[config.mk]
export PLATFORM = ihp-sg13g2
export DESIGN_NAME = mult_div_ctrl
export DESIGN_NICKNAME = d
export VERILOG_FILES = /design/src/rtl/mult_div_ctrl.sv
export SDC_FILE = /design/constraint.sdc
export NUM_CORES = 1
export LEC_CHECK = 0
export BUFFER_PORTS_ARGS = -buffer_cell sg13g2_buf_1
export CORE_MARGIN = 20
export CORE_UTILIZATION = 30
export CTS_CLUSTER_SIZE = 5
export DETAILED_ROUTE_END_ITERATION = 8
export GPL_TIMING_DRIVEN = 0
export PLACE_DENSITY = 0.46
export SYNTH_ARGS = -nofsm -noshare
export SYNTH_HDL_FRONTEND = slang
export SYNTH_SLANG_ARGS = --single-unit
[constraint.sdc]
create_clock -name clk -period 6.51 [get_ports clk]
set_input_delay 1.302 -clock clk [delete_from_list [all_inputs] [get_ports clk]]
set_output_delay 1.302 -clock clk [all_outputs]
set_load 0.02 [all_outputs]
[src/rtl/mult_div_ctrl.sv]
// Iterative 32x32 unsigned multiply (shift-add) and divide (restoring)
// controller. One iteration per clock, 32 iterations per operation.
// Results appear on hi/lo only when an operation completes, and hold there.
module mult_div_ctrl (
  input  logic        clk,
  input  logic        rst,
  input  logic        start,
  input  logic        op,
  input  logic [31:0] src_a,
  input  logic [31:0] src_b,
  output logic        busy,
  output logic        done,
  output logic [31:0] hi,
  output logic [31:0] lo,
  output logic        div_zero
);

  typedef enum logic [1:0] {
    IDLE = 2'd0,
    RUN  = 2'd1,
    DONE = 2'd2
  } state_t;

  state_t      state;
  state_t      state_next;
  logic [4:0]  cnt;
  logic        op_q;
  logic [31:0] opnd_q;
  logic [63:0] acc;
  logic [63:0] acc_next;
  logic [32:0] sum;
  logic        rem_ge;
  logic [31:0] rem_sub;
  logic        zero_div;

  // A divide with a zero divisor skips iteration and completes immediately
  always_comb begin
    zero_div = op && (src_b == 32'd0);
  end

  // State register
  always_ff @(posedge clk) begin
    if (rst) begin
      state <= IDLE;
    end else begin
      state <= state_next;
    end
  end

  // Next-state logic and status outputs; start is only honoured outside RUN
  always_comb begin
    state_next = state;
    busy       = 1'b0;
    done       = 1'b0;
    case (state)
      IDLE, DONE: begin
        done = (state == DONE);
        if (start) begin
          state_next = zero_div ? DONE : RUN;
        end else begin
          state_next = IDLE;
        end
      end
      RUN: begin
        busy = 1'b1;
        if (cnt == 5'd31) begin
          state_next = DONE;
        end
      end
      default: begin
        state_next = IDLE;
      end
    endcase
  end

  // One iteration step. For multiply acc is {partial product, multiplier}
  // and the 33-bit sum keeps the carry that shifts into bit 63. For divide
  // acc is {remainder, quotient}; the shifted remainder needs 33 bits because
  // a remainder at or above 2^31 overflows 32 bits once doubled.
  always_comb begin
    sum     = {1'b0, acc[63:32]} + (acc[0] ? {1'b0, opnd_q} : 33'd0);
    rem_ge  = (acc[63:31] >= {1'b0, opnd_q});
    rem_sub = acc[62:31] - opnd_q;
    if (!op_q) begin
      acc_next = {sum, acc[31:1]};
    end else if (rem_ge) begin
      acc_next = {rem_sub, acc[30:0], 1'b1};
    end else begin
      acc_next = {acc[62:0], 1'b0};
    end
  end

  // Operand capture, iteration datapath and result registers
  always_ff @(posedge clk) begin
    if (rst) begin
      cnt      <= 5'd0;
      op_q     <= 1'b0;
      opnd_q   <= 32'd0;
      acc      <= 64'd0;
      hi       <= 32'd0;
      lo       <= 32'd0;
      div_zero <= 1'b0;
    end else begin
      case (state)
        IDLE, DONE: begin
          if (start) begin
            op_q   <= op;
            opnd_q <= op ? src_b : src_a;
            acc    <= {32'd0, (op ? src_a : src_b)};
            cnt    <= 5'd0;
            if (zero_div) begin
              hi       <= src_a;
              lo       <= 32'hFFFF_FFFF;
              div_zero <= 1'b1;
            end
          end
        end
        RUN: begin
          acc <= acc_next;
          cnt <= cnt + 5'd1;
          if (cnt == 5'd31) begin
            hi       <= acc_next[63:32];
            lo       <= acc_next[31:0];
            div_zero <= 1'b0;
          end
        end
        default: begin
          cnt <= 5'd0;
        end
      endcase
    end
  end

endmodule

======== After elaboration in Yosys (flattened, before gate mapping) ========
Cells that the tools add are included.
word-level totals
  flip-flop bits (word level) ............. 169
  input bits .............................. 68
  output and inout port bits .............. 67
  word-level logic and storage cells ...... 53
cells by class
  $add $sub $neg .......................... 3
  magnitude comparators ................... 1
  equality and inequality tests ........... 6
  muxes and demuxes ....................... 27
  reduce and logical (&&, ||, !) cells .... 8
operators with widths
  operator               count
  $mux W32               9
  $mux W64               3
  $pmux W32 S2           2
  $pmux W64 S2           1
  $add A32 B32 Y33       1
  $ge A33 B32 Y1         1
  $logic_not A32 Y1      1
  $sub A32 B32 Y32       1
  $pmux W5 S2            1
  $mux W2                3
  $ne A2 B2 Y1 const B   3
  $add A5 B1 Y5 const B  1
  $eq A5 B5 Y1 const B   1
  $mux W1                5
  $mux W5                1
  $pmux W2 S2            1
  $reduce_and A2 Y1      2
  $reduce_and A4 Y1      1
  $eq A2 B1 Y1 const B   1
  $eq A2 B2 Y1 const B   1
  $logic_not A2 Y1       1
  $pmux W1 S2            1
  $reduce_bool A2 Y1     1
  $reduce_or A2 Y1       1
  $logic_and A1 B1 Y1    1

======== Depth between registers and ports, before layout ========
Gate-level depths: netlist of run 1.
  depth in word-level cells ............... 5
  gate-level depth with buffers ........... 18
  mapped depth without buffers ............ 12

======== Worst setup path before layout of run 1 ========
No wires, ideal clock.
  path kind ............................... input-to-reg
  start point ............................. input op
  end point ............................... register hi[31]
  setup time .............................. 0.126 ns
  arrival time ............................ 2.780 ns
  path slack .............................. 3.604 ns
  cell stages on the path ................. 14
  path buffers ............................ 5
  cells stage by stage .................... buf_1 inv_1 nor4_1 nand4_1 nor4_1 and4_1 o21ai_1 buf_1 or2_1 buf_1 buf_1 buf_1 a21oi_1 a21oi_1
between the ends
  cells in the longest elaborated chain, start to end .. 3
ends and longest elaborated chain
  item                         line  source
  start, declared              8     input logic op,
  $logic_and A1 B1 Y1          38    zero_div = op && (src_b == 32'd0);
  $ne A2 B2 Y1 (no line)       n/a
  $reduce_and A4 Y1 (no line)  n/a
  end signal, assigned         112   hi <= src_a;
  end signal, assigned         122   hi <= acc_next[63:32];
  end, declared                13    output logic [31:0] hi,
Every way passes these cells.
A chain may end at the register's enable or synchronous reset.

======== Worst setup path after layout of run 1 ========
  start point ............................. register acc[0]
  end point ............................... register acc[56]
between the ends
  cells in the longest elaborated chain, start to end .. 4
ends and longest elaborated chain
  item                    line  source
  start, declared         29    logic [63:0] acc;
  start signal, assigned  109   acc <= {32'd0, (op ? src_a : src_b)};
  start signal, assigned  119   acc <= acc_next;
  $mux W32                81    sum = {1'b0, acc[63:32]} + (acc[0] ? {1'b0, opnd_q} : 33'd0);
  $add A32 B32 Y33        81
  $mux W64                84    if (!op_q) begin
  $pmux W64 S2            104   case (state)
Every way passes these cells.

==> results of run 1 <==
-- tightest hold or removal path, stage by stage (launching register included) --
cell,delay [ns]
dfrbpq_1,0.18
o21ai_1,0.04
a21oi_1,0.05
-- cell families (layout without fill, tap and decap cells) --
group | count (synthesis) | count (layout) | synth area share [%]
buffers and inverters | 321 | 675 | 11.76
other | 1 | 169 | 0.02587
multiplexers | 59 | 59 | 3.816
AO/OA/AOI/OAI | 520 | 520 | 18.40
XOR/XNOR | 118 | 118 | 6.106
AND/OR/NAND/NOR | 989 | 989 | 30.37
flip-flops | 169 | 169 | 29.51
-- power groups by stage --
stage	Combinational [W]	Sequential (W)	Clock, W
floorplan	0.000408	0.00153	0
global placement	0.000635	0.00153	0
detailed placement	0.000679	0.00153	0
CTS	0.000682	0.00152	0.00157
global route	0.000749	0.00152	0.00162
finish	0.000693	0.00152	0.00156
-- state kept, by name (all words and copies together) (netlist names) --
name,cells
op_q,1
div_zero,1
lo,32
acc,64
cnt,5
opnd_q,32
hi,32
state,2
-- final cells by class --
| cell class | instances | area [sq um] | share of cell area [%] |
|---|---|---|---|
| inverters | 57 | 323.0 | 0.9585 |
| multi-input cells | 1686 | 16470 | 48.88 |
| flip-flops and latches | 169 | 8279 | 24.57 |
| clock buffers | 49 | 2223 | 6.596 |
| repair buffers | 296 | 2148 | 6.376 |
| clock inverters | 9 | 48.99 | 0.1454 |
| tie cells | 169 | 1227 | 3.640 |
| plain buffers | 264 | 2977 | 8.836 |
-- metrics by stage --
step                      hold slack, ns  instance area (sq um)
after floorplan                   0.2886                  29280
after global placement            0.3008                  30230
after detailed placement          0.3037                  31420
after CTS                         0.3126                  33690
after global routing              0.3252                  33700
final                             0.3083                  33700
-- routing by layer --
layer,GRT usage [%],wire (microns)
Metal5,0,210
Metal4,0.8174,7353
Metal3,18.77,48550
Metal2,26.59,49990
-- final timing paths --
path / slack, ns / depth (start not counted) / start / endpoint
max reg2reg: 1.97 / 20 / acc[0] / acc[56]
min reg2reg: 0.31 / 2 / cnt[3] / cnt[3]
max: 1.97 / 20 / acc[0] / acc[56]
min: 0.31 / 2 / cnt[3] / cnt[3]
-- cell usage in the layout (no fill, tap or decap), types with 3 or more instances in the layout --
cell,instances
a21o_1,28
a21oi_1,231
a221oi_1,34
a22oi_1,83
and2_1,71
and3_1,14
and4_1,9
buf_1,440
buf_16,56
buf_2,48
buf_4,39
buf_8,26
dfrbpq_1,169
inv_1,61
inv_2,4
mux2_1,59
nand2_1,249
nand2b_1,47
nand2b_2,5
nand3_1,79
nand3b_1,8
nand4_1,30
nor2_1,236
nor2_2,3
nor2b_1,53
nor3_1,104
nor3_2,3
nor4_1,32
o21ai_1,142
or2_1,19
or2_2,3
or3_1,5
or4_1,8
tiehi,169
xnor2_1,82
xor2_1,36
==> results.cfg, run 1 <==
[drt]
vias = 17900
via_per_inst = 6.632
ant_nets = 0
totalWireLength_microns = 106100
first_pass_iters = 5
routedWlPerCell_microns = 39.31
drtIter0Drc = 1250
drc = 0

[sta]
setup_violations = 0
slew_violations = 0
fin_crit_ns = 4.541
rsz0062_at_grt = false
worst_pin_slew_ns = 0.5197
finalClockSkew_ns = 0.01732
worst_slack_ns = 1.969
fmax_mhz = 220.2
fin_crit_sh_pct = 69.75
drv_fanout = 1
timing_hold_violations_final = 0
final.setup.tns_ns = 0
slew_headroom_pct = 79.27

[layout]
fin_util_pct = 36.50
finalNonFillerCells = 2699
n_fill_cell = 6188
final_net_count = 2760
diodes = 0
post_route_cells_drive_above_1_share_pct = 7.447
layout-area-overhead-vs-synth_pct = 20.10

[pwr]
power.internal_w = 0.002825
leakage_nw = 3803
pwr-share-seq_pct = 40.2
power_w = 0.003772
power.share.clock_pct = 41.4
peakVddDrop_uv = 2390
swShare_pct = 25.01
power_density_nw_per_um2 = 111.9
combPwrFrac_pct = 18.4
p_switching_w = 0.0009433

[critical_path]
worstSetupStartpointType = flip-flop
crit_fanout = 8
cpMostUsedCell = buf_1
crit_family = buffers and inverters
cp-end-kind = flip-flop
worstSetupPathType = flip-flop to flip-flop
crit_arrival_ns = 4.69
slowest_stage = buf_1
required_ns = 6.66
cp_cell_sequence = buf_2 > buf_4 > buf_1 > buf_4 > buf_1 > buf_2 > buf_1 > buf_2 > buf_1 > buf_2 > buf_1 > buf_2 > buf_1 > buf_1 > buf_1 > nand2_1 > xnor2_1 > xnor2_1 > a22oi_1 > a21oi_1
slowest_delay_ns = 0.37
path_buf_inv = 15

[synthesis]
postSynthAreaPerCell_sq_um = 12.89
yosysWarnings = 1
yosysTopAreaCell = dfrbpq_1
yosysSeqAreaShare_pct = 29.51
post-synth-top-count-cell = nand2_1
synth_top_area_share_pct = 29.51
synth_commonest_cells = 249 x nand2_1, 236 x nor2_1, 231 x a21oi_1
ys_seq_elements = 169
synth_top_flop_cell = dfrbpq_1
synth_cell_types = 44
syn_area_sq_um = 28060
synth_area_leaders = dfrbpq_1 30%, a21oi_1 7.5%, nand2_1 6.4%
syn_inst = 2177

[clocking]
post_cts_resized = 0
cts_buffers = 49
cts_setup_buffers = 0
clock-sinks = 169
clockRootBuffer = buf_16
clock_path_buffers = 3
cts_tree = built
clk-insertion-delay-late_ns = 0.32
ctsHtreeMaxLevel = 5
clk_pin_slew_ns = 0.02
cts_hold_buf = 0

[floorplan]
ios = 135
fp-row-count = 80
core_region_area_sq_um = 92320
die_h_microns = 345.8
start_util_pct = 30.39
well_tap_count = 0
die_w_microns = 345.8
die_area_sq_um = 119600

[global_routing]
antenna_found_initial = 0
grt_start_max_net_pins = 17
grt_use_total_pct = 11.34
overflow = 0
grt_pass1_vias = 17470
grt_pass1_wl_microns = 147800

[outcome]
violations = fanout limit
status = complete, but fails checks

[placed_design]
placed_cells = 2640
pre_cts_ws_ns = 2.001
io_buffers = 132
place_hpwl_microns = 88800
gp_congestion = 0.5460

[worst_hold_path]
min_path_type = flip-flop to flip-flop

[flow_run]
max-cap-violations = 0
(Power assumes the default switching activity.)
==> run 2: changes to the inputs <==
- PLACE_DENSITY: 0.46 -> 0.48
- clock period: 6.51 -> 3.88 ns (I/O delays scaled with it)
==> run 2 against run 1 <==
  * The run still ends with fanout limit unresolved
  * Clock skew decreased by 0.0029 ns
  * Die area stayed put
  * First-iteration DRC count up 10%
  * Flip-flop and latch count unchanged
==> results.cfg, run 2 (synthesis results as in run 1) <==
[outcome]
status = complete, but fails checks
violations = fanout limit

[sta]
timing_hold_violations_final = 0
slew_violations = 0
rsz0062_at_grt = false
hold_ws_ns = 0.3086
fmax_mhz = 268.7
slew_headroom_pct = 80.95
final.setup.tns_ns = 0
setup_violations = 0
drv_fanout = 1
worst_pin_slew_ns = 0.4776
fin_crit_sh_pct = 95.93
finalClockSkew_ns = 0.01445
fin_crit_ns = 3.722

[floorplan]
fp-row-count = 80
die_w_microns = 345.8
die_h_microns = 345.8
start_util_pct = 30.39
die_area_sq_um = 119600
ios = 135
core_region_area_sq_um = 92320
well_tap_count = 0

[layout]
design_area_sq_um = 33710
layout_common_cells = 433 x buf_1, 249 x nand2_1, 236 x nor2_1, 231 x a21oi_1
post_route_cells_drive_above_1_share_pct = 7.707
layout-area-overhead-vs-synth_pct = 20.16
diodes = 0
multi_input_area_sq_um = 16470
final_net_count = 2760
regMostFlops = acc
n_fill_cell = 6220
fin_util_pct = 36.52
largest_reg_flops = 64
ff_latch_area_sq_um = 8279
final_common_cell = buf_1

[placed_design]
gp_congestion = 0.5436
place_hpwl_microns = 87530
io_buffers = 132
post_dp_cell_area_sq_um = 31420

[global_routing]
grt_pass1_vias = 17390
grt_start_max_net_pins = 17
grt_use_total_pct = 11.22
overflow = 0
grt_pass1_wl_microns = 146400
antenna_found_initial = 0

[clocking]
clk-insertion-delay-late_ns = 0.31
ctsHtreeMaxLevel = 5
cts_tree = built
clock-sinks = 169
clk_pin_slew_ns = 0.02
cts_buffers = 49
clock_path_buffers = 3
clockRootBuffer = buf_16
cts_setup_buffers = 0

[pwr]
p_switching_w = 0.001574
combPwrFrac_pct = 18.4
power_w = 0.006318
peakVddDrop_uv = 3908
leakage_nw = 3797
power.share.clock_pct = 41.4
pwr-share-seq_pct = 40.2
power_density_nw_per_um2 = 187.4
swShare_pct = 24.91
power.internal_w = 0.004741

[critical_path]
worstSetupStartpointType = input port
cp-end-kind = flip-flop
reg2reg_from = acc[0]
required_ns = 4.06
rrSetupSlack_ns = 0.26
rr_worst_depth = 20
crit_arrival_ns = 3.91
crit_fanout = 8
worstSetupPathType = input port to flip-flop
r2r-end = acc[56]

[drt]
first_pass_iters = 5
vias = 17920
totalWireLength_microns = 104700
drtIter0Drc = 1378
ant_nets = 0
via_per_inst = 6.639
routedWlPerCell_microns = 38.78
drc = 0

[flow_run]
max-cap-violations = 0

[worst_hold_path]
whs_endpoint = lo[9]
holdCritStartpoint = lo[9]
holdPathStages = 2
min_path_type = flip-flop to flip-flop
[run 2: changes by cell type in the layout (fill, tap and decap cells not counted)]
cell / previous run / this run
buf_2: 48 / 54
buf_1: 440 / 433
buf_4: 39 / 40
[run 2: layout make-up]
class / instances / share of cell area (%)
clock buffer: 49 / 6.593
tie: 169 / 3.638
inverter: 57 / 0.9580
buffer: 264 / 8.832
sequential: 169 / 24.56
clock inverter: 9 / 0.1453
timing repair buffer: 296 / 6.426
multi-input combinational: 1686 / 48.85
[run 2: power groups by stage]
| stage | combinational (W) | clock (W) | sequential (W) |
|---|---|---|---|
| 4_1_cts | 0.00114 | 0.00263 | 0.00254 |
| 5_1_grt | 0.00126 | 0.00272 | 0.00255 |
| 3_5_place_dp | 0.00113 | 0 | 0.00256 |
| 6_report | 0.00116 | 0.00261 | 0.00254 |
| 2_1_floorplan | 0.000684 | 0 | 0.00257 |
| 3_3_place_gp | 0.00106 | 0 | 0.00256 |
[run 2: worst max-delay path by stage]
stage / from / depth (start not counted) / end
3_5_place_dp: acc[0] / 20 / acc[56]
4_1_cts: acc[0] / 20 / acc[56]
3_3_place_gp: src_b[4] / 13 / hi[16]
5_1_grt: acc[0] / 20 / acc[56]
2_1_floorplan: op / 14 / hi[31]
6_report: op / 16 / lo[30]
[run 2: worst max-delay path, stage by stage]
cell and delay [ns]:
buf_1 0.10, inv_1 0.07, nor4_1 0.34, nand4_1 0.17, nor4_1 0.35, and4_1 0.36
o21ai_1 0.09, buf_1 0.14, or2_1 0.13, buf_1 0.21, buf_1 0.20, buf_1 0.27
buf_1 0.19, buf_1 0.21, nor3_1 0.21, nor3_1 0.08
[run 2: timing repair]
action                                  4_1_cts  5_1_grt
hold buffers                                  0        0
resized for setup                             7        1
endpoints found under the hold margin         0        0
endpoints found under the setup margin       23        1
[run 2: layer usage]
layer / vias up / track usage, % / routed length (microns)
Metal1: 8430 / - / -
Metal5: - / 0.02257 / 336
Metal2: 8571 / 26.31 / 48820
Metal4: 22 / 1.031 / 8150
Metal3: 897 / 18.37 / 47350
[run 2: stage by stage]
step           setup WS, ns  instances
2_1_floorplan         1.500       2345
3_3_place_gp        0.08717       2477
3_5_place_dp        -0.7010       2641
4_1_cts              0.1119       2699
5_1_grt             0.05800       2699
6_report             0.1580       2699
==> run 3: changes to the inputs <==
- CORE_UTILIZATION: 30 -> 50
- PLACE_DENSITY: 0.48 -> 0.72
==> run 3 against run 2 <==
  * The run still ends with fanout limit unresolved
  * Global-route usage rose by 4.1 points
  * Combinational power hardly changed
  * Worst setup slack improved by 0.12 ns
  * Die area down 36%
  * Maximum frequency grew 3.3%
  * Sequential share of layout area up 0.54 points
  * Utilization grew 24 points
  * Critical path depth increased by 4
  * Power shrank 12%
  * Clock skew decreased by 0.0053 ns
==> results.cfg, run 3 (synthesis results as in run 1) <==
[sta]
drv_fanout = 1
rsz0062_at_grt = false
timing_hold_violations_final = 0
fin_crit_sh_pct = 92.87
slew_headroom_pct = 82.67
finalClockSkew_ns = 0.009116
slew_violations = 0
fin_crit_ns = 3.603
hold_ws_ns = 0.3134
setup_violations = 0
worst_pin_slew_ns = 0.4345
fmax_mhz = 277.5

[layout]
n_fill_cell = 3087
post_route_cells_drive_above_1_share_pct = 7.632
ff_latch_area_sq_um = 8279
diodes = 0
layout_common_cells = 435 x buf_1, 249 x nand2_1, 236 x nor2_1, 231 x a21oi_1
final_common_cell = buf_1
largest_reg_flops = 64
fin_util_pct = 60.45
multi_input_area_sq_um = 16470
layout-area-overhead-vs-synth_pct = 17.57
final_net_count = 2760
regMostFlops = acc

[global_routing]
grt_start_max_net_pins = 17
overflow = 0
grt_pass1_wl_microns = 132700
grt_pass1_vias = 17320
antenna_found_initial = 0
grt_use_total_pct = 15.34

[critical_path]
crit_family = buffers and inverters
worstSetupPathType = flip-flop to flip-flop
rrSetupSlack_ns = 0.28
worstSetupStartpointType = flip-flop
cpMostUsedCell = buf_2
slowest_delay_ns = 0.24
crit_fanout = 8
r2r-end = acc[56]
cp_cell_sequence = buf_2 > buf_4 > buf_1 > buf_4 > buf_2 > buf_2 > buf_1 > buf_2 > buf_2 > buf_2 > buf_2 > buf_2 > buf_2 > buf_1 > buf_2 > nand2_1 > xnor2_1 > xnor2_1 > a22oi_1 > a21oi_1
cp-end-kind = flip-flop
crit_arrival_ns = 3.83
startpoint = acc[0]
path_buf_inv = 15
rr_worst_depth = 20
required_ns = 4.11
slowest_stage = buf_1
reg2reg_from = acc[0]

[floorplan]
die_w_microns = 276.9
fp-row-count = 61
ios = 135
start_util_pct = 51.42
die_area_sq_um = 76660
core_region_area_sq_um = 54560
die_h_microns = 276.9
well_tap_count = 0

[drt]
totalWireLength_microns = 91060
drc = 0
first_pass_iters = 5
vias = 18200
ant_nets = 0
via_per_inst = 6.742
drtIter0Drc = 1823
routedWlPerCell_microns = 33.74

[placed_design]
io_buffers = 132
gp_congestion = 0.5801
place_hpwl_microns = 75660

[clocking]
clockRootBuffer = buf_8
clock-sinks = 169
clock_path_buffers = 3
cts_setup_buffers = 0
clk-insertion-delay-late_ns = 0.38
cts_hold_buf = 0
clk_pin_slew_ns = 0.03
ctsHtreeMaxLevel = 5
cts_buffers = 49
cts_tree = built

[outcome]
violations = fanout limit
status = complete, but fails checks

[worst_hold_path]
min_path_type = flip-flop to flip-flop
holdPathStages = 2
whs_endpoint = lo[5]
holdCritStartpoint = lo[5]

[pwr]
power_density_nw_per_um2 = 167.9
peakVddDrop_uv = 2819
leakage_nw = 1506

[flow_run]
max-cap-violations = 0
==> run 3: area by class of cell <==
| class | instances | area share, % |
|---|---|---|
| multi-input combinational | 1686 | 49.93 |
| sequential | 169 | 25.10 |
| buffer | 264 | 9.026 |
| timing repair buffer | 296 | 6.540 |
| clock buffer | 49 | 4.560 |
| tie | 169 | 3.718 |
| inverter | 57 | 0.9791 |
| clock inverter | 9 | 0.1485 |
==> run 3: worst max-delay path by stage <==
stage,end,slack [ns],depth (start not counted)
floorplan,hi[31],1.50,14
global placement,hi[16],0.44,13
detailed placement,acc[56],-0.24,20
CTS,acc[56],0.1,20
global route,acc[56],0.10,20
finish,acc[56],0.28,20
==> run 3: worst min-delay path: stages (launching register included) <==
cell and delay (ns):
dfrbpq_1 0.17, nor2_1 0.06, nor3_1 0.04
==> run 3: per-layer routing <==
layer   routed length [microns]  GRT usage [%]  up-vias
Metal3                    40140          24.22     1322
Metal4                    11570          1.938       44
Metal1                        -              -     8427
Metal2                    39050          36.68     8403
Metal5                      303              0        -
==> run 3: through the flow <==
step                      power (W)  instances  setup slack (ns)  area [sq um]  TNS [ns]
after floorplan            0.003250       2345             1.500         29280         0
after global placement     0.003553       2477            0.4409         30230         0
after detailed placement   0.003637       2639           -0.2376         31410   -0.8405
after CTS                  0.005493       2697           0.09770         32970         0
after global routing       0.005701       2699            0.1010         32990         0
final                      0.005538       2699            0.2766         32990         0
==> run 3: power breakdown <==
| group | switching, W | internal (W) | total [W] |
|---|---|---|---|
| registers | 0.0000427 | 0.00249 | 0.00254 |
| clock network | 0.000643 | 0.00123 | 0.00188 |
| logic | 0.000720 | 0.000405 | 0.00113 |
| total | 0.00141 | 0.00413 | 0.00554 |
==> run 3: repair_timing <==
item,in CTS,in global routing
gates cloned,0,0
setup endpoints to repair,8,3
gates resized for setup,3,2
